===== config.mk =====
export PLATFORM = asap7
export DESIGN_NAME = if_prefetch_ctrl_flat
export DESIGN_NICKNAME = d
export VERILOG_FILES = /design/src/rtl/if_prefetch_ctrl_pkg.sv /design/src/rtl/if_prefetch_ctrl_if.sv /design/src/rtl/if_prefetch_ctrl_pf_credit_ctr.sv /design/src/rtl/if_prefetch_ctrl.sv /design/src/flat_wrapper.sv
export SDC_FILE = /design/constraint.sdc
export NUM_CORES = 1
export LEC_CHECK = 0
export BUFFER_PORTS_ARGS = -buffer_cell BUFx2_ASAP7_75t_R
export CAP_MARGIN = 20
export CORE_UTILIZATION = 45
export CORNER = WC
export CTS_BUF_LIST = BUFx16f_ASAP7_75t_R
export CTS_CLUSTER_SIZE = 28
export DETAILED_ROUTE_END_ITERATION = 12
export PLACE_DENSITY_LB_ADDON = 0.05
export SETUP_SLACK_MARGIN = 2.0
export SYNTH_ARGS = -nofsm -noshare
export SYNTH_HDL_FRONTEND = slang
export SYNTH_SLANG_ARGS = --single-unit
export TNS_END_PERCENT = 20

===== constraint.sdc =====
# times in ps, capacitances in fF
create_clock -name clk -period 500 [get_ports clk]
set_input_delay 100 -clock clk [delete_from_list [all_inputs] [get_ports clk]]
set_output_delay 100 -clock clk [all_outputs]
set_load 3 [all_outputs]

===== src/rtl/if_prefetch_ctrl_pkg.sv =====
`default_nettype none
// ============================================================================
// Module   : if_prefetch_ctrl_pkg
// Brief    : Shared constants and FSM encodings for the instruction prefetcher.
// Revision : 1.0
// ============================================================================
package if_prefetch_ctrl_pkg;

   localparam int          INSTR_BYTES      = 4;
   localparam logic [31:0] RESET_PC_DEFAULT = 32'h0000_0000;

   typedef logic [1:0] state_t;
   localparam state_t S_BOOT  = 2'd0;
   localparam state_t S_RUN   = 2'd1;
   localparam state_t S_DRAIN = 2'd2;

endpackage
`default_nettype wire


===== src/rtl/if_prefetch_ctrl_if.sv =====
`default_nettype none
// ============================================================================
// Module   : if_prefetch_ctrl_if
// Brief    : Memory, push-buffer and redirect signals of the prefetcher.
// Revision : 1.0
// ============================================================================
interface if_prefetch_ctrl_if #(
   parameter int XLEN = 32
) ();
   logic              imem_req_valid;
   logic              imem_req_ready;
   logic [XLEN-1:0]   imem_req_addr;
   logic              imem_rsp_valid;
   logic [XLEN-1:0]   imem_rsp_data;
   logic              pf_push;
   logic [2*XLEN-1:0] pf_push_data;
   logic              pf_pop;
   logic              pf_flush;
   logic              redirect_valid;
   logic [XLEN-1:0]   redirect_pc;
   logic              pf_stall;

   modport master (
      output imem_req_valid, imem_req_addr, pf_push, pf_push_data, pf_flush,
      input  imem_req_ready, imem_rsp_valid, imem_rsp_data, pf_pop,
             redirect_valid, redirect_pc, pf_stall
   );

   modport slave (
      input  imem_req_valid, imem_req_addr, pf_push, pf_push_data, pf_flush,
      output imem_req_ready, imem_rsp_valid, imem_rsp_data, pf_pop,
             redirect_valid, redirect_pc, pf_stall
   );
endinterface
`default_nettype wire


===== src/rtl/if_prefetch_ctrl_pf_credit_ctr.sv =====
`default_nettype none
// ============================================================================
// Module   : pf_credit_ctr
// Brief    : Outstanding/occupancy/drop counters and request issue permit.
// Revision : 1.0
// ============================================================================
module pf_credit_ctr #(
   parameter int MAX_OUTSTANDING = 2,
   parameter int FIFO_DEPTH      = 8,
   parameter int OW              = $clog2(MAX_OUTSTANDING + 1),
   parameter int CW              = $clog2(FIFO_DEPTH + 1)
) (
   input  wire logic clk,
   input  wire logic rstn,
   input  wire logic accept_i,
   input  wire logic rsp_valid_i,
   input  wire logic redirect_i,
   input  wire logic pop_i,
   output logic      issue_ok_o,
   output logic      push_o,
   output logic      drop_zero_next_o
);
   localparam int SW = ((OW > CW) ? OW : CW) + 1;

   logic [OW-1:0] outstanding_q, outstanding_d;
   logic [OW-1:0] drop_cnt_q,    drop_cnt_d;
   logic [CW-1:0] occupancy_q,   occupancy_d;
   logic [SW-1:0] w_credit_used;

   always_comb begin
      w_credit_used = SW'(outstanding_q) + SW'(occupancy_q);
      issue_ok_o    = (outstanding_q < OW'(MAX_OUTSTANDING)) &&
                      (w_credit_used < SW'(FIFO_DEPTH));
      push_o        = rsp_valid_i && (drop_cnt_q == '0) && !redirect_i;

      outstanding_d = outstanding_q + OW'(accept_i) - OW'(rsp_valid_i);

      // Every read still in flight at a redirect belongs to the old stream.
      drop_cnt_d = drop_cnt_q;
      if (redirect_i)
         drop_cnt_d = outstanding_d;
      else if (rsp_valid_i && (drop_cnt_q != '0))
         drop_cnt_d = drop_cnt_q - 1'b1;
      drop_zero_next_o = (drop_cnt_d == '0);

      if (redirect_i)
         occupancy_d = '0;
      else
         occupancy_d = occupancy_q + CW'(push_o) - CW'(pop_i);
   end

   always_ff @(posedge clk or negedge rstn) begin
      if (!rstn) begin
         outstanding_q <= '0;
         drop_cnt_q    <= '0;
         occupancy_q   <= '0;
      end else begin
         outstanding_q <= outstanding_d;
         drop_cnt_q    <= drop_cnt_d;
         occupancy_q   <= occupancy_d;
      end
   end
endmodule
`default_nettype wire


===== src/rtl/if_prefetch_ctrl.sv =====
`default_nettype none
// ============================================================================
// Module   : if_prefetch_ctrl
// Brief    : Credit-based sequential instruction prefetcher with redirect flush.
// Revision : 1.0
// ============================================================================
module if_prefetch_ctrl
   import if_prefetch_ctrl_pkg::*;
#(
   parameter int              XLEN            = 32,
   parameter logic [XLEN-1:0] RESET_PC        = XLEN'(RESET_PC_DEFAULT),
   parameter int              MAX_OUTSTANDING = 2,
   parameter int              FIFO_DEPTH      = 8
) (
   input wire logic           clk,
   input wire logic           rstn,
   if_prefetch_ctrl_if.master bus
);
   state_t          state_q, state_d;
   logic [XLEN-1:0] fetch_pc_q, fetch_pc_d;
   logic [XLEN-1:0] rsp_pc_q,   rsp_pc_d;
   logic [XLEN-1:0] w_redirect_pc;
   logic            w_issue_ok;
   logic            w_push;
   logic            w_drop_zero_next;
   logic            w_req_valid;
   logic            w_accept;

   assign w_redirect_pc = {bus.redirect_pc[XLEN-1:2], 2'b00};
   assign w_req_valid   = (state_q == S_RUN) && !bus.pf_stall &&
                          !bus.redirect_valid && w_issue_ok;
   assign w_accept      = w_req_valid && bus.imem_req_ready;

   pf_credit_ctr #(
      .MAX_OUTSTANDING (MAX_OUTSTANDING),
      .FIFO_DEPTH      (FIFO_DEPTH)
   ) u_ctr (
      .clk              (clk),
      .rstn             (rstn),
      .accept_i         (w_accept),
      .rsp_valid_i      (bus.imem_rsp_valid),
      .redirect_i       (bus.redirect_valid),
      .pop_i            (bus.pf_pop),
      .issue_ok_o       (w_issue_ok),
      .push_o           (w_push),
      .drop_zero_next_o (w_drop_zero_next)
   );

   always_ff @(posedge clk or negedge rstn) begin
      if (!rstn) begin
         state_q    <= S_BOOT;
         fetch_pc_q <= RESET_PC;
         rsp_pc_q   <= RESET_PC;
      end else begin
         state_q    <= state_d;
         fetch_pc_q <= fetch_pc_d;
         rsp_pc_q   <= rsp_pc_d;
      end
   end

   // Drain only while stale reads remain once this cycle's response retires.
   always_comb begin
      state_d = state_q;
      case (state_q)
         S_BOOT:  state_d = S_RUN;
         S_RUN:   if (bus.redirect_valid && !w_drop_zero_next) state_d = S_DRAIN;
         S_DRAIN: if (w_drop_zero_next) state_d = S_RUN;
         default: state_d = S_BOOT;
      endcase
   end

   always_comb begin
      fetch_pc_d = fetch_pc_q;
      rsp_pc_d   = rsp_pc_q;
      if (bus.redirect_valid) begin
         fetch_pc_d = w_redirect_pc;
         rsp_pc_d   = w_redirect_pc;
      end else begin
         if (w_accept) fetch_pc_d = fetch_pc_q + XLEN'(INSTR_BYTES);
         if (w_push)   rsp_pc_d   = rsp_pc_q + XLEN'(INSTR_BYTES);
      end
   end

   always_comb begin
      bus.imem_req_valid = w_req_valid;
      bus.imem_req_addr  = fetch_pc_q;
      bus.pf_push        = w_push;
      bus.pf_push_data   = w_push ? {rsp_pc_q, bus.imem_rsp_data} : '0;
      bus.pf_flush       = bus.redirect_valid;
   end
endmodule
`default_nettype wire


===== src/flat_wrapper.sv =====
// flat-port wrapper written by rule: the top's interface ports become plain ports
module if_prefetch_ctrl_flat import if_prefetch_ctrl_pkg::*;
#(
   parameter int              XLEN            = 32,
   parameter logic [XLEN-1:0] RESET_PC        = XLEN'(RESET_PC_DEFAULT),
   parameter int              MAX_OUTSTANDING = 2,
   parameter int              FIFO_DEPTH      = 8
)
  (clk, rstn, bus_imem_req_valid, bus_imem_req_addr, bus_pf_push, bus_pf_push_data, bus_pf_flush, bus_imem_req_ready, bus_imem_rsp_valid, bus_imem_rsp_data, bus_pf_pop, bus_redirect_valid, bus_redirect_pc, bus_pf_stall);
  if_prefetch_ctrl_if #(.XLEN(XLEN)) bus_i ();
  input wire logic clk;
  input wire logic rstn;
  output wire logic [$bits(bus_i.imem_req_valid)-1:0] bus_imem_req_valid;
  output wire logic [$bits(bus_i.imem_req_addr)-1:0] bus_imem_req_addr;
  output wire logic [$bits(bus_i.pf_push)-1:0] bus_pf_push;
  output wire logic [$bits(bus_i.pf_push_data)-1:0] bus_pf_push_data;
  output wire logic [$bits(bus_i.pf_flush)-1:0] bus_pf_flush;
  input wire logic [$bits(bus_i.imem_req_ready)-1:0] bus_imem_req_ready;
  input wire logic [$bits(bus_i.imem_rsp_valid)-1:0] bus_imem_rsp_valid;
  input wire logic [$bits(bus_i.imem_rsp_data)-1:0] bus_imem_rsp_data;
  input wire logic [$bits(bus_i.pf_pop)-1:0] bus_pf_pop;
  input wire logic [$bits(bus_i.redirect_valid)-1:0] bus_redirect_valid;
  input wire logic [$bits(bus_i.redirect_pc)-1:0] bus_redirect_pc;
  input wire logic [$bits(bus_i.pf_stall)-1:0] bus_pf_stall;
  assign bus_imem_req_valid = bus_i.imem_req_valid;
  assign bus_imem_req_addr = bus_i.imem_req_addr;
  assign bus_pf_push = bus_i.pf_push;
  assign bus_pf_push_data = bus_i.pf_push_data;
  assign bus_pf_flush = bus_i.pf_flush;
  assign bus_i.imem_req_ready = bus_imem_req_ready;
  assign bus_i.imem_rsp_valid = bus_imem_rsp_valid;
  assign bus_i.imem_rsp_data = bus_imem_rsp_data;
  assign bus_i.pf_pop = bus_pf_pop;
  assign bus_i.redirect_valid = bus_redirect_valid;
  assign bus_i.redirect_pc = bus_redirect_pc;
  assign bus_i.pf_stall = bus_pf_stall;
  if_prefetch_ctrl #(.XLEN(XLEN), .RESET_PC(RESET_PC), .MAX_OUTSTANDING(MAX_OUTSTANDING), .FIFO_DEPTH(FIFO_DEPTH)) u_core (.clk(clk), .rstn(rstn), .bus(bus_i));
endmodule

==> load_flow_metrics.sql <==
INSERT INTO impl_metrics (metric_group, metric, value, unit) VALUES
('floorplan', 'design.die.area', '221', 'µm²'),
('clock_network', 'clkLatencyLatePin', '68', 'ps'),
('layout', 'final_cells', '929', ''),
('route', 'route.antenna.remaining_nets', '0', ''),
('layout', 'mostFrequentLayoutCells', 'BUFx2 (207), DFFASRHQNx1 (70), TIEHIx1 (70), INVx1 (56), AND3x1 (52)', ''),
('clock_network', 'clock_tree.root_cell', 'BUFx16f', ''),
('logic_synthesis', 'synth.yosys.seq_area_share', '35.5', '%'),
('timing', 'maxSlewViolCount', '0', ''),
('critical_path', 'regToRegStartpoint', 'u_core.bus.imem_req_addr[4]', ''),
('pwr', 'total_power', '0.516', 'mW'),
('timing', 'finalCritPeriodShare', '96.6', '%'),
('timing', 'finalSetupViolCount', '0', ''),
('floorplan', 'core_area', '163', 'µm²'),
('clock_network', 'cts_tree', 'done', ''),
('layout', 'nets', '903', ''),
('timing', 'skew', '5.97', 'ps'),
('clock_network', 'clk_pin_slew_worst_paths', '16', 'ps'),
('clock_network', 'htree_levels', '3', ''),
('clock_network', 'cts_num_sinks', '70', ''),
('timing', 'setup_total_negative_slack', '0', 'ps'),
('logic_synthesis', 'mappedNetlistArea', '74.7', 'µm²'),
('job', 'maxCapViolCount', '0', ''),
('logic_synthesis', 'post_synth_inst_count', '571', ''),
('place', 'gp_congestion', '0.596', ''),
('place', 'detailedPlacementHpwl', '1550', 'µm'),
('logic_synthesis', 'synth.distinct_cells', '36', ''),
('critical_path', 'rr_worst_depth', '6', ''),
('timing', 'grt_setup_unrepaired', 'false', ''),
('logic_synthesis', 'synth-async-reset-ratio', '100', '%'),
('route', 'drcViolationCount', '0', ''),
('place', 'post-place-ws', '5.19', 'ps'),
('hold_path', 'hold_class', 'primary input to async pin', ''),
('logic_synthesis', 'synth.ff_latch_count', '70', ''),
('logic_synthesis', 'dominant_synthesized_flop_cell', 'DFFASRHQNx1', ''),
('critical_path', 'cp_data_arrival_time', '542', 'ps'),
('logic_synthesis', 'synth_area_leader_cell', 'DFFASRHQNx1', ''),
('logic_synthesis', 'synth.area.top_cells', 'DFFASRHQNx1 (36%), AND3x1 (6.2%), AO21x1 (5.7%)', ''),
('critical_path', 'cp.required', '559', 'ps'),
('pwr', 'static_leakage_power', '1020', 'nW'),
('clock_network', 'postCtsHoldBufs', '0', ''),
('layout', 'drive_above_1_share', '40.0', '%'),
('route', 'detail_route.first_pass.iterations', '4', ''),
('critical_path', 'timing.critical_path.from_type', 'flip-flop', ''),
('route', 'postRouteWirelength', '2030', 'µm'),
('timing', 'setup_ws', '17.1', 'ps'),
('layout', 'final_core_util', '59.8', '%'),
('route', 'avgRoutedWirePerCell', '2.19', 'µm'),
('grt', 'grt_pass1_vias', '6155', ''),
('logic_synthesis', 'netlist.area_leader.share', '35.5', '%'),
('timing', 'timing.fmax', '2.07', 'GHz'),
('route', 'via_count', '6728', ''),
('timing', 'holdWs', '64.6', 'ps'),
('clock_network', 'clk_path_buf_depth', '2', ''),
('layout', 'area_growth_syn_to_layout', '30.6', '%'),
('critical_path', 'rrSetupSlack', '17', 'ps'),
('floorplan', 'design.portCount', '170', ''),
('timing', 'finalCriticalPeriod', '483', 'ps'),
('pwr', 'powerDensity', '5290', 'nW/µm²'),
('timing', 'tightest_slew', '194', 'ps'),
('status', 'status', 'finished, final reports clean', ''),
('critical_path', 'crit_type', 'flip-flop to flip-flop', ''),
('critical_path', 'setup.worst_path.end_class', 'flip-flop', ''),
('place', 'placement.io_buffers', '163', ''),
('place', 'post-place-cells', '914', ''),
('timing', 'timing_hold_violations_final', '0', ''),
('logic_synthesis', 'avgSynthCellArea', '0.131', 'µm²'),
('critical_path', 'worstReg2RegEnd', 'u_core.bus.imem_req_addr[14]', ''),
('pwr', 'vdd_ir_drop_max', '2.10', 'mV'),
('grt', 'grt_max_degree', '58', ''),
('layout', 'insertedDiodeCount', '0', ''),
('floorplan', 'die_height', '14.9', 'µm');
[synthesized netlist by cell type (11+ instances only)]
cell / number
AND2x2: 26
AND3x1: 53
AND4x1: 21
AO21x1: 49
AO221x1: 11
BUFx2: 39
DFFASRHQNx1: 70
INVx1: 58
NOR2x1: 46
OR2x2: 12
OR3x1: 39
OR4x1: 23
XNOR2x2: 17
XOR2x2: 11
[logic make-up (layout without fill, tap and decap cells)]
family	after synthesis	in the layout	share of synthesized area (%)
fa+ha+maj	1	1	0.273
compound gates	118	118	18.7
flops	70	70	35.5
xor+xnor	28	28	6.02
simple gates	252	252	31.7
buf+inv	100	292	7.64
other cells	2	74	0.117
[per-layer routing]
metal  global-route usage (%)  vias up  wire, µm
M7                          0        -         0
M6                          0        0         0
M5                       4.04        0       103
M4                       3.70      121       198
M3                       21.8      463      1000
M2                       23.2     3652       725
M1                          -     2492         -
[sequential cells by signal (all words and copies together), names as in the netlist]
| signal | flops |
|---|---|
| u_core.rsp_pc_q | 30 |
| u_core.u_ctr.drop_cnt_q | 2 |
| u_core.bus.imem_req_addr | 30 |
| u_core.u_ctr.occupancy_q | 4 |
| u_core.state_q | 2 |
| u_core.u_ctr.outstanding_q | 2 |
[worst max-delay path, stage by stage (launching register included)]
cell	delay (ps)
DFFASRHQNx1	104
OR4x1	69
OR4x2	101
BUFx2	58
OR3x1	49
AO21x1	32
AO222x2	60
[repair_timing]
action / 4_1_cts / 5_1_grt
gates cloned: 0 / 0
gates resized for setup: 4 / 4
setup endpoints to repair: 20 / 15
[how the worst max path moves through the flow]
stage                                     start                            to  slack [ps]  cells past startpoint
finish              u_core.bus.imem_req_addr[4]  u_core.bus.imem_req_addr[14]          17                      6
global route         u_core.u_ctr.drop_cnt_q[1]          bus_pf_push_data[50]           6                      6
CTS                  u_core.u_ctr.drop_cnt_q[1]          bus_pf_push_data[52]           9                      5
detailed placement           bus_imem_rsp_valid          bus_pf_push_data[52]           5                      6
global placement             bus_imem_rsp_valid          bus_pf_push_data[52]           9                      6
floorplan                    bus_imem_rsp_valid   u_core.u_ctr.occupancy_q[2]           4                     10
[where the power goes]
part	total [mW]	internal [mW]	switching [mW]	leakage, nW
sequential	0.157	0.136	0.0208	167
combinational	0.201	0.0965	0.104	781
clock	0.158	0.0992	0.0583	69.0
total	0.516	0.332	0.183	1020
[cell type report]
| class | instances | area, µm² |
|---|---|---|
| Clock buffer | 9 | 2.89 |
| Fill cell | 971 | 65.6 |
| Clock inverter | 6 | 0.394 |
| Tie cell | 74 | 3.24 |
| Multi-Input combinational cell | 399 | 42.6 |
| Inverter | 58 | 2.60 |
| Timing Repair Buffer | 219 | 16.4 |
| Sequential cell | 70 | 26.5 |
| Tap cell | 94 | 2.74 |
(Power assumes the default switching activity.)
